File: config.mk
export PLATFORM = asap7
export DESIGN_NAME = door_arbiter
export DESIGN_NICKNAME = d
export VERILOG_FILES = /design/src/rtl/door_arbiter.sv
export SDC_FILE = /design/constraint.sdc
export NUM_CORES = 1
export LEC_CHECK = 0
export BUFFER_PORTS_ARGS = -buffer_cell BUFx2_ASAP7_75t_R
export CAP_MARGIN = 20
export CORE_MARGIN = 1.2
export CORE_UTILIZATION = 59
export CORNER = BC
export CTS_BUF_LIST = BUFx4_ASAP7_75t_R
export DETAILED_ROUTE_END_ITERATION = 10
export PLACE_DENSITY = 0.83
export REMOVE_ABC_BUFFERS = 1
export SLEW_MARGIN = 20
export SYNTH_ARGS = -nofsm -noshare
export SYNTH_HDL_FRONTEND = slang
export SYNTH_SLANG_ARGS = --single-unit
File: constraint.sdc
# times in ps, capacitances in fF
create_clock -name clk -period 310 [get_ports clk]
set_input_delay 46.5 -clock clk [delete_from_list [all_inputs] [get_ports clk]]
set_output_delay 46.5 -clock clk [all_outputs]
set_load 0.5 [all_outputs]
File: src/rtl/door_arbiter.sv
// Shared-door sequencer: round-robin arbitration between entrance and exit,
// card-gated passage with timeout, fixed open time and occupancy tracking.
module door_arbiter #(
  parameter int OPEN_CYCLES  = 16,
  parameter int DENY_CYCLES  = 8,
  parameter int CARD_TIMEOUT = 32,
  parameter int CAPACITY     = 8,
  parameter int CNT_W        = 4
) (
  input  logic             clk,
  input  logic             reset,
  input  logic             sensor_entrance,
  input  logic             sensor_exit,
  input  logic             card_valid,
  output logic             grant_entrance,
  output logic             grant_exit,
  output logic             door_status,
  output logic             GREEN_LED,
  output logic             RED_LED,
  output logic [CNT_W-1:0] occupancy,
  output logic             full
);

  localparam int TMAX0 = (OPEN_CYCLES > DENY_CYCLES) ? OPEN_CYCLES : DENY_CYCLES;
  localparam int TMAX  = (TMAX0 > CARD_TIMEOUT) ? TMAX0 : CARD_TIMEOUT;
  localparam int TW    = $clog2(TMAX + 1);

  localparam logic [TW-1:0] OPEN_LAST = TW'(OPEN_CYCLES - 1);
  localparam logic [TW-1:0] DENY_LAST = TW'(DENY_CYCLES - 1);
  localparam logic [TW-1:0] WAIT_LAST = TW'(CARD_TIMEOUT - 1);

  typedef enum logic [1:0] {IDLE, WAIT_CARD, OPEN, DENY} state_e;
  typedef enum logic {ENT, EXT} side_e;

  state_e           state_q;
  side_e            owner_q;
  side_e            last_q;
  logic [TW-1:0]    timer_q;
  logic [CNT_W-1:0] occ_q;

  logic full_w;
  logic ent_ok;
  logic ext_ok;
  logic owner_sensor;

  assign full_w       = (occ_q == CNT_W'(CAPACITY));
  assign ent_ok       = sensor_entrance && !full_w;
  assign ext_ok       = sensor_exit && (occ_q != '0);
  assign owner_sensor = (owner_q == ENT) ? sensor_entrance : sensor_exit;

  always_ff @(posedge clk) begin
    if (!reset) begin
      state_q <= IDLE;
      owner_q <= ENT;
      last_q  <= EXT;
      timer_q <= '0;
      occ_q   <= '0;
    end else begin
      case (state_q)
        IDLE: begin
          if (ent_ok || ext_ok) begin
            state_q <= WAIT_CARD;
            timer_q <= '0;
            // On a tie the side that did not go last wins.
            if (ent_ok && ext_ok) owner_q <= (last_q == ENT) ? EXT : ENT;
            else                  owner_q <= ent_ok ? ENT : EXT;
          end
        end
        WAIT_CARD: begin
          if (card_valid) begin
            state_q <= OPEN;
            timer_q <= '0;
          end else if (!owner_sensor) begin
            state_q <= IDLE;
            last_q  <= owner_q;
          end else if (timer_q == WAIT_LAST) begin
            state_q <= DENY;
            timer_q <= '0;
          end else begin
            timer_q <= timer_q + TW'(1);
          end
        end
        OPEN: begin
          if (timer_q == OPEN_LAST) begin
            state_q <= IDLE;
            last_q  <= owner_q;
            occ_q   <= (owner_q == ENT) ? occ_q + CNT_W'(1) : occ_q - CNT_W'(1);
          end else begin
            timer_q <= timer_q + TW'(1);
          end
        end
        DENY: begin
          if (timer_q == DENY_LAST) begin
            state_q <= IDLE;
            last_q  <= owner_q;
          end else begin
            timer_q <= timer_q + TW'(1);
          end
        end
        default: state_q <= IDLE;
      endcase
    end
  end

  assign grant_entrance = (state_q != IDLE) && (owner_q == ENT);
  assign grant_exit     = (state_q != IDLE) && (owner_q == EXT);
  assign door_status    = (state_q == OPEN);
  assign GREEN_LED      = (state_q == OPEN);
  assign RED_LED        = (state_q == DENY);
  assign occupancy      = occ_q;
  assign full           = full_w;

endmodule

Word-level counts from Yosys, hierarchy flattened
Cells that the tools add are included.
- flip-flop bits (word level): 14
- bits in latches: 0
- RAM bits: 0
- ROM bits: 0
- output and inout port bits: 10
- word-level logic and storage cells: 65
- memories kept: 0
- $add $sub $neg: 3
- multiply operators: 0
- div/mod/pow operators: 0
- magnitude comparators: 0
- equal/unequal tests: 16
- shift-type cells: 0
- muxes and demuxes: 24
- bitwise gates (word level): 1
- reductions and logical operators: 16
- operators with widths (operator ; number):
    $mux W6 ; 6
    $pmux W6 S4 ; 1
    $mux W2 ; 6
    $ne A2 B2 Y1 const B ; 5
    $mux W1 ; 8
    $pmux W2 S4 ; 1
    $reduce_and A4 Y1 ; 2
    $add A6 B1 Y6 const B ; 1
    $eq A6 B3 Y1 const B ; 1
    $eq A6 B4 Y1 const B ; 1
    $eq A6 B5 Y1 const B ; 1
    $logic_and A1 B1 Y1 ; 5
    $reduce_and A5 Y1 ; 1
    $add A4 B1 Y4 const B ; 1
    $eq A2 B2 Y1 const B ; 2
    $eq A4 B4 Y1 const B ; 1
    $mux W4 ; 1
    $ne A2 B1 Y1 const B ; 2
    $ne A4 B4 Y1 const B ; 1
    $reduce_and A2 Y1 ; 2
    $reduce_bool A4 Y1 ; 1
    $sub A4 B1 Y4 const B ; 1
    $ne A3 B3 Y1 const B ; 1
    $pmux W1 S3 ; 1
    other kinds (7) ; 7

Depth between registers and ports, before layout
Gate-level depths: netlist of the first run.
- word-level depth: 6
- depth in mapped cells: 6

Worst setup path after synthesis of the first run
Ideal clock, no wire load.
- path kind: reg2reg
- from: register occ_q[1], in the netlist occupancy[1]
- to: register timer_q[2]
- data arrival time: 177.6 ps
- path slack: 123.3 ps
- stages on the path, launching flop included: 6
- path buffers: 0
- cell sequence: DFFHQNx1 AND3x1 OA211x2 OAI21x1 OAI21x1 OA221x2
- longest elaborated chain between the ends: 6
- RTL lines (item ; RTL line ; RTL):
    from (decl) ; 39 ; logic [CNT_W-1:0] occ_q;
    from (signal assigned) ; 87 ; occ_q <= (owner_q == ENT) ? occ_q + CNT_W'(1) : occ_q - CNT_W'(1);
    $eq A4 B4 Y1 ; 46 ; assign full_w = (occ_q == CNT_W'(CAPACITY));
    $logic_not A1 Y1 ; 47 ; assign ent_ok = sensor_entrance && !full_w;
    $logic_and A1 B1 Y1 ; 47 ;
    $logic_or A1 B1 Y1 * ; 61 ; if (ent_ok || ext_ok) begin
    $ne A2 B2 Y1 (no line) * ; -- ;
    $reduce_and A4 Y1 (no line) * ; -- ;
    to (signal assigned) ; 80 ; timer_q <= timer_q + TW'(1);
    to (signal assigned) ; 89 ; timer_q <= timer_q + TW'(1);
    to (signal assigned) ; 97 ; timer_q <= timer_q + TW'(1);
    to (decl) ; 38 ; logic [TW-1:0] timer_q;
Mark *: on every way between the ends. The rest lies on a longest branch, timed or not.
A chain may end at the register's enable or synchronous reset.

Final worst setup path of the first run
- from: register state_q[1]
- to: output GREEN_LED
- longest elaborated chain between the ends: 1
- RTL lines (item ; RTL line ; RTL):
    from (decl) ; 35 ; state_e state_q;
    from (signal assigned) ; 53 ; state_q <= IDLE;
    from (signal assigned) ; 62 ; state_q <= WAIT_CARD;
    from (signal assigned) ; 71 ; state_q <= OPEN;
    $eq A2 B2 Y1 ; 108 ; assign GREEN_LED = (state_q == OPEN);
    to (decl) ; 18 ; output logic GREEN_LED,
Every way passes these cells.

==> flow_summary_export.csv, run 1 <==
group,metric,value,unit
floorplanning,die_w,7.285,um
global_routing,grt.overflow.total,0,
critical_path,crit_required,264,ps
hold_path,min-delay-path-class,"in2reg",
logic_synthesis,synthCells,118,
power,internal_power,107.6,uW
drt,drt_first_pass_iters,3,
logic_synthesis,synth_cell_types,29,
clock_network,cts_resized,0,
power,p_per_area,9388,nW/um2
drt,wl,250,um
hold_path,hp-start,"reset",
critical_path,crit_family,"flip-flops",
critical_path,start_kind,"flop",
critical_path,path_cells,"INVx1 -> AND2x2 -> BUFx2",
sta,period_needed,204.9,ps
global_routing,grt_max_degree,16,
critical_path,worst_ep_arrival_time,158,ps
logic_synthesis,yosys.area.top_type,"DFFHQNx1",
run_status,status,"complete, no violations",
power,pwr-share-comb,0.190,
layout,post-route-util,0.7211,
logic_synthesis,synthArstFlopShare,0,
logic_synthesis,synth.yosys.seq_area_share,0.2899,
logic_synthesis,yosys_warnings,1,
placement,place.detailed.hpwl,193.3,um
sta,relSlewSlack,0.7896,
drt,vias,1016,
critical_path,cp_slowest_cell,"DFFHQNx1",
clock_network,root_buffer,"BUFx4",
drt,vias_per_cell,6.195,
layout,nets,138,
critical_path,crit_path_max_fanout,9,
drt,drc_errors,0,
critical_path,timing.critical_path.from,"state_q[1]$_SDFFE_PN0P_",
critical_path,r2r_setup_slack,114,ps
power,p_switching,41.69,uW
drt,drt_iter0_drc,26,
sta,fin_crit_sh,0.6609,
sta,finalSetupViolations,0,
drt,wire_per_inst,1.524,um
placement,dpl.cell_count,161,
power,seqPwrFrac,0.501,
floorplanning,num_rows,17,
logic_synthesis,yosys-top-cells-count,"INVx1, DFFHQNx1, AND2x2, OA211x2, NAND2x1",
placement,post_dp_cell_area,15.60,um2
critical_path,criticalPathCategory,"reg2out",
sta,tightestPinTransition,67.32,ps
sta,finClkSkew,1.207,ps
logic_synthesis,syn_area_per_cell,0.1194,um2
critical_path,r2r_start,"state_q[0]$_SDFFE_PN0P_",
floorplanning,core-area,22.06,um2
layout,syn_to_final_growth,12.94,%
sta,max_freq,4881,MHz
layout,drive_gt1_frac,0.4077,
power,swShare,0.2792,
hold_path,min_path_cells,2,
floorplanning,start_util,0.6384,
clock_network,cts_setup_buffers,0,
layout,final_area,15.91,um2
critical_path,worst_setup_path_end_kind,"output pin",
job,max_cap_viol_count,0,
logic_synthesis,synth_top_area_share,0.2899,
critical_path,cp.buffers_inverters,2,
sta,hold_viol,0,
sta,rsz0062_at_grt,"no",
floorplanning,die_y,7.285,um
critical_path,regToRegEndpoint,"timer_q[1]$_SDFFE_PN0P_",
global_routing,grt_pass1_wl,433,um
global_routing,grt_pass1_vias,989,
clock_network,clock_latency,37,ps
critical_path,reg2reg_depth,5,
floorplanning,die_area,53.07,um2
hold_path,worstHoldEndpoint,"occupancy[2]$_SDFFE_PN0P_",
placement,globalplace.congestion,0.5034,
layout,nFillCells,123,
power,leakagePower,0.01023,uW
clock_network,clk_path_buf_depth,2,
power,ir_drop,3.733,mV
logic_synthesis,synth_top_flop_cell,"DFFHQNx1",
layout,antennaDiodeCount,0,
clock_network,path_clk_slew,14,ps
logic_synthesis,netlist_top_cells_area,"DFFHQNx1, OA211x2, AND2x2, INVx1, NAND2x1",
clock_network,clock-sinks,14,
floorplanning,ioPinCount,15,
logic_synthesis,synth.most_common_cell,"INVx1",
clock_network,cts_htree_levels,1,
logic_synthesis,synth_seq_cells,14,
layout,fin_cells,164,
clock_network,numCtsBuffers,3,
sta,setup_tns,0,ps
sta,final_max_slew_viol_count,0,
clock_network,cts_tree,"done",
power,power.share.clock,0.308,
drt,ant_nets,0,
clock_network,hold_buffers,0,
placement,place.port_buffers,14,
logic_synthesis,syn_area,14.08,um2
global_routing,grt_usage,0.06501,
critical_path,worst_path_largest_cell_delay,60,ps
==> kinds of logic after synthesis <==
| logic type | count (synthesis) | synth area share |
|---|---|---|
| adder cells (fa/ha/maj) | 1 | 0.01449 |
| XOR/XNOR | 4 | 0.04658 |
| AO/OA/AOI/OAI | 31 | 0.2733 |
| buffers and inverters | 26 | 0.1004 |
| flip-flops | 14 | 0.2899 |
| AND/OR/NAND/NOR | 42 | 0.2754 |
==> how the worst max path moves through the flow <==
| stage | end | slack [ps] | cells past startpoint |
|---|---|---|---|
| 3_5_place_dp | timer_q[1]$_SDFFE_PN0P_ | 112 | 5 |
| 3_3_place_gp | timer_q[1]$_SDFFE_PN0P_ | 114 | 5 |
| 5_1_grt | GREEN_LED | 99 | 3 |
| 4_1_cts | GREEN_LED | 105 | 3 |
| 2_1_floorplan | timer_q[1]$_SDFFE_PN0P_ | 119 | 5 |
| 6_report | GREEN_LED | 105 | 3 |
==> per-stage QoR <==
stage	total power, uW	setup WS (ps)	hold slack, ps
after CTS	148.5	105.5	35.10
after global placement	104.7	114.0	47.33
final	149.3	105.1	34.44
after detailed placement	105.3	111.7	47.43
after global routing	152.5	99.02	35.68
after floorplan	98.77	119.3	45.54
==> worst reg2reg max path, stage delays in order (launching register included) <==
cell	delay (ps)
DFFHQNx1	63
XNOR2x1	26
OR4x1	33
AND2x4	21
OAI21x1	26
OA221x2	21
==> routing by layer <==
layer	GRT usage	vias to the layer above	share of wire	routed length, um
M4	0.01948	14	0.076	19
M3	0.1267	58	0.47	118
M1	-	420	-	-
M6	0	0	0	0
M2	0.1389	524	0.39	98
M5	0.03333	0	0.052	13
M7	0	-	0	0
==> power groups by stage <==
stage / clock network [uW] / logic, uW / registers (uW)
6_report: 46.0 / 28.4 / 74.8
5_1_grt: 47.5 / 29.9 / 75.1
4_1_cts: 45.2 / 28.4 / 74.9
3_5_place_dp: 0 / 28.1 / 77.1
3_3_place_gp: 0 / 27.8 / 77.0
2_1_floorplan: 0 / 22.1 / 76.7
==> layout by cell type, fill, tap and decap left out <==
master     n
OA21x2     4
BUFx4      3
OAI22x1    1
NAND2x1    8
XOR2x2     1
AO21x1     5
OR2x4      1
OA211x2   10
AND2x4     1
AND4x1     3
XNOR2x2    2
INVx1     21
OR2x2      1
AOI21x1    1
OA221x2    3
OR3x1      4
FAx1       1
OR4x1      3
AND2x2    12
AND3x1     5
OAI21x1    6
AOI211x1   1
DFFHQNx1  14
XNOR2x1    1
NOR2x1     3
BUFx2     14
OR4x2      1
==> state kept, by name, indices dropped and copies added, names as in the netlist <==
name,flops
state_q,2
occupancy,4
owner_q,1
last_q,1
timer_q,6
==> layout make-up <==
type                       instances  area, um2  share of cell area
multi-input combinational         78      8.588              0.5399
sequential                        14      4.082              0.2566
clock buffer                       3     0.3062             0.01925
timing repair buffer              14      1.021             0.06416
inverter                          21     0.9185             0.05775
tap                               34     0.9914             0.06233
Power figures use the tool's default switching activity.
==> run 2: changes to the inputs <==
- CORE_UTILIZATION: 59 -> 53
- PLACE_DENSITY: 0.83 -> 0.79
- clock period: 310 -> 170 ps (I/O delays scaled with it)
==> flow_summary_export.csv, run 2 (synthesized netlist as in run 1, its figures left out) <==
group,metric,value,unit
run_status,status,"complete, but fails checks",
run_status,violations,"setup timing",
placement,place.detailed.hpwl,221.4,um
floorplanning,die_w,7.555,um
critical_path,crit_path_max_fanout,3,
sta,worst_slack,-2.562,ps
sta,relSlewSlack,0.8467,
placement,dpl.cell_count,185,
sta,rsz0062_at_grt,"yes",
drt,ant_nets,0,
power,p_per_area,15610,nW/um2
sta,tightestPinTransition,49.05,ps
layout,nFillCells,119,
hold_path,min_path_cells,2,
critical_path,criticalPathCategory,"reg2reg",
critical_path,start_kind,"flop",
critical_path,crit_required,200,ps
critical_path,worst_setup_path_end_kind,"flop",
job,max_cap_viol_count,0,
sta,period_needed,172.6,ps
drt,vias_per_cell,5.959,
power,ir_drop,6.477,mV
layout,top_register,"timer_q",
floorplanning,core-area,24.67,um2
drt,drc_errors,0,
clock_network,root_buffer,"BUFx4",
layout,drive_gt1_frac,0.5313,
global_routing,grt.overflow.total,0,
layout,syn_to_final_growth,36.03,%
layout,layout_common_cells,"BUFx3, INVx1, DFFHQNx1",
global_routing,grt_usage,0.06800,
power,leakagePower,0.01512,uW
clock_network,clock_latency,38,ps
layout,nets,167,
clock_network,numCtsBuffers,3,
drt,vias,1168,
sta,max_freq,5795,MHz
drt,wire_per_inst,1.490,um
clock_network,path_clk_slew,14,ps
hold_path,min-delay-path-class,"in2reg",
critical_path,timing.critical_path.from,"timer_q[3]$_SDFFE_PN0P_",
clock_network,cts_htree_levels,1,
layout,final_area,19.16,um2
hold_path,hp-start,"reset",
floorplanning,num_rows,18,
placement,globalplace.congestion,0.4883,
layout,post-route-util,0.7766,
clock_network,cts_tree,"done",
layout,layout_commonest_cell,"BUFx3",
critical_path,r2r_setup_slack,-3,ps
floorplanning,die_y,7.555,um
critical_path,r2r_start,"timer_q[3]$_SDFFE_PN0P_",
clock_network,clock-sinks,14,
drt,wl,292,um
clock_network,clk_path_buf_depth,2,
critical_path,worst_ep_arrival_time,203,ps
global_routing,grt_max_degree,16,
critical_path,reg2reg_depth,5,
sta,finClkSkew,1.687,ps
layout,fin_cells,196,
sta,hold_viol,0,
drt,drt_first_pass_iters,2,
layout,antennaDiodeCount,0,
placement,place.port_buffers,14,
sta,final_max_slew_viol_count,0,
floorplanning,die_area,57.08,um2
drt,drt_iter0_drc,51,
sta,setup_tns,-7.484,ps
placement,post_dp_cell_area,17.64,um2
sta,fin_crit_sh,1.015,
sta,finalSetupViolations,8,
clock_network,hold_buffers,0,
power,power.total,299.1,uW
floorplanning,start_util,0.5709,
floorplanning,ioPinCount,15,
global_routing,grt_pass1_vias,1186,
global_routing,grt_pass1_wl,504,um
layout,largest_reg_flops,6,
hold_path,worstHoldEndpoint,"occupancy[2]$_SDFFE_PN0P_",
critical_path,regToRegEndpoint,"occupancy[3]$_SDFFE_PN0P_",
[run 2: layer usage]
| layer | vias to the layer above | routed length [um] | track usage |
|---|---|---|---|
| M1 | 479 | - | - |
| M2 | 599 | 103 | 0.1418 |
| M3 | 78 | 147 | 0.1463 |
| M4 | 12 | 30 | 0.01579 |
| M5 | 0 | 10 | 0.02355 |
| M6 | 0 | 0 | 0 |
| M7 | - | 0 | 0 |
[run 2: timing repair]
action,4_1_cts,5_1_grt
gates resized for setup,6,9
setup buffers,7,0
setup endpoints to repair,10,15
pin swaps,7,4
[run 2: final cells by class]
class | count | area (um2) | share of cell area
clock buffer | 3 | 0.3062 | 0.01598
sequential | 14 | 4.082 | 0.2131
timing repair buffer | 43 | 3.966 | 0.2070
inverter | 21 | 0.9331 | 0.04871
tap | 36 | 1.050 | 0.05479
multi-input combinational | 78 | 8.763 | 0.4574
clock inverter | 1 | 0.05832 | 0.003044
[run 2: per-stage QoR]
step	worst slack (ps)	hold WS, ps
after floorplan	-20.73	24.96
after global placement	-10.11	46.80
after detailed placement	-11.66	47.03
after global routing	-6.411	14.14
after CTS	-0.005829	14.60
final	-2.562	14.52
[run 2: worst max path at each step]
stage,endpoint,slack [ps]
2_1_floorplan,timer_q[1]$_SDFFE_PN0P_,-21
3_3_place_gp,occupancy[0]$_SDFFE_PN0P_,-10
3_5_place_dp,occupancy[0]$_SDFFE_PN0P_,-12
4_1_cts,timer_q[5]$_SDFFE_PN0P_,-0.006
5_1_grt,timer_q[5]$_SDFFE_PN0P_,-6
6_report,occupancy[3]$_SDFFE_PN0P_,-3
[run 2: worst max-delay path: stages, from the launching register on]
cell and delay (ps):
DFFHQNx1 45, OR4x1 32, OR4x2 35, AO21x1 18
XNOR2x2 21, AND2x2 14
[run 2: power by group]
group          leakage (uW)  switching, uW  internal, uW
registers           0.00227           2.55           130
logic                0.0126           37.5          40.4
clock network      0.000261           44.9          44.2
==> run 3: changes to the inputs <==
- CORE_ASPECT_RATIO: not set -> 2
- CORE_UTILIZATION: 53 -> 35
- PLACE_DENSITY: 0.79 -> not set
- clock period: 170 -> 210 ps (I/O delays scaled with it)
==> flow_summary_export.csv, run 3 (synthesized netlist as in run 1, its figures left out) <==
group,metric,value,unit
drt,vias_per_cell,5.196,
sta,max_freq,5220,MHz
placement,place.detailed.hpwl,235.4,um
critical_path,cp.buffers_inverters,2,
clock_network,hold_buffers,0,
hold_path,hp-start,"reset",
critical_path,criticalPathCategory,"reg2out",
sta,hold_viol,0,
sta,rsz0062_at_grt,"no",
drt,vias,1060,
critical_path,regToRegEndpoint,"occupancy[3]$_SDFFE_PN0P_",
layout,nFillCells,226,
clock_network,cts_resized,0,
layout,layout_common_cells,"INVx1, BUFx2, DFFHQNx1",
floorplanning,die_y,11.37,um
placement,place.port_buffers,14,
clock_network,cts_setup_buffers,0,
critical_path,worst_setup_path_end_kind,"output pin",
layout,largest_reg_flops,6,
placement,pre_cts_slack,21.20,ps
floorplanning,die_w,6.885,um
critical_path,worst_path_largest_cell_delay,61,ps
power,leakagePower,0.01153,uW
critical_path,r2r_setup_slack,26,ps
layout,top_register,"timer_q",
critical_path,crit_path_max_fanout,9,
sta,setup_tns,0,ps
critical_path,cp_slowest_cell,"DFFHQNx1",
layout,multi_input_area,8.588,um2
clock_network,clock-sinks,14,
layout,layout_commonest_cell,"INVx1",
layout,drive_gt1_frac,0.4500,
floorplanning,core-area,38.26,um2
layout,syn_to_final_growth,25.16,%
clock_network,clk_path_buf_depth,2,
global_routing,grt.overflow.total,0,
critical_path,r2r_start,"timer_q[3]$_SDFFE_PN0P_",
critical_path,start_kind,"flop",
sta,worst_slack,18.43,ps
drt,drc_errors,0,
floorplanning,ioPinCount,15,
drt,drt_iter0_drc,8,
hold_path,min-delay-path-class,"in2reg",
clock_network,root_buffer,"BUFx4",
clock_network,numCtsBuffers,3,
critical_path,worst_ep_arrival_time,160,ps
floorplanning,die_area,78.28,um2
sta,finClkSkew,1.379,ps
hold_path,worstHoldEndpoint,"occupancy[2]$_SDFFE_PN0P_",
sta,relSlewSlack,0.8180,
drt,wl,283,um
layout,register_area,4.082,um2
floorplanning,num_rows,32,
global_routing,grt_pass1_vias,1043,
layout,nets,147,
global_routing,grt_max_degree,16,
hold_path,min_path_cells,2,
floorplanning,start_util,0.3681,
clock_network,cts_htree_levels,1,
clock_network,path_clk_slew,14,ps
job,max_cap_viol_count,0,
sta,period_needed,191.6,ps
critical_path,path_cells,"INVx1 -> AND2x2 -> BUFx2",
sta,finalSetupViolations,0,
sta,fin_crit_sh,0.9122,
layout,antennaDiodeCount,0,
global_routing,grt_pass1_wl,466,um
drt,drt_first_pass_iters,2,
global_routing,grt_usage,0.04725,
clock_network,cts_tree,"done",
power,ir_drop,3.928,mV
clock_network,clock_latency,38,ps
sta,tightestPinTransition,58.24,ps
placement,globalplace.congestion,0.4613,
drt,wire_per_inst,1.387,um
sta,final_max_slew_viol_count,0,
critical_path,crit_family,"flip-flops",
power,p_per_area,12890,nW/um2
run_status,status,"complete, no violations",
drt,ant_nets,0,
critical_path,reg2reg_depth,5,
critical_path,crit_required,179,ps
run 3: report_power, final:
| group | switching [uW] | internal (uW) | leakage [uW] | total, uW |
|---|---|---|---|---|
| Combinational | 24.6 | 20.8 | 0.00901 | 45.4 |
| Sequential | 4.29 | 105 | 0.00227 | 109 |
| Clock | 36.9 | 35.8 | 0.000261 | 72.6 |
| Total | 65.7 | 161 | 0.0115 | 227 |
run 3: worst max path at each step:
stage / startpoint / endpoint / slack (ps) / depth (start not counted)
detailed placement: timer_q[0]$_SDFFE_PN0P_ / occupancy[3]$_SDFFE_PN0P_ / 21 / 5
floorplan: state_q[0]$_SDFFE_PN0P_ / timer_q[1]$_SDFFE_PN0P_ / 19 / 5
global route: state_q[1]$_SDFFE_PN0P_ / door_status / 13 / 3
global placement: timer_q[3]$_SDFFE_PN0P_ / occupancy[3]$_SDFFE_PN0P_ / 23 / 5
CTS: state_q[1]$_SDFFE_PN0P_ / door_status / 18 / 3
finish: state_q[1]$_SDFFE_PN0P_ / door_status / 18 / 3
run 3: routing by layer:
metal	track usage	wire length (um)
M2	0.08108	97
M3	0.1139	164
M4	0.01089	10
M5	0.02113	10
M6	0	0
M7	0	0
run 3: final cells by class:
type,instances,share of cell area
inverter,21,0.05211
clock inverter,1,0.003309
timing repair buffer,23,0.1026
sequential,14,0.2316
tap,64,0.1059
clock buffer,3,0.01737
multi-input combinational,78,0.4872
run 3: worst register-to-register path: stages (launching register included):
cell and delay (ps):
DFFHQNx1 45, OR4x1 36, OR4x2 42, AO21x1 20, XNOR2x2 20, AND2x2 14
run 3: through the flow:
stage                     hold slack (ps)  cell area, um2  instances  utilization  power [uW]
after floorplan                     30.96           13.59        113            -       145.8
after global placement              47.19           17.26        200       0.4512       158.0
after detailed placement            47.28           17.26        200       0.4512       158.2
after CTS                           20.49           17.63        204       0.4607       228.1
after global routing                22.38           17.63        204       0.4607       232.7
final                               21.55           17.63        204       0.4607       227.2
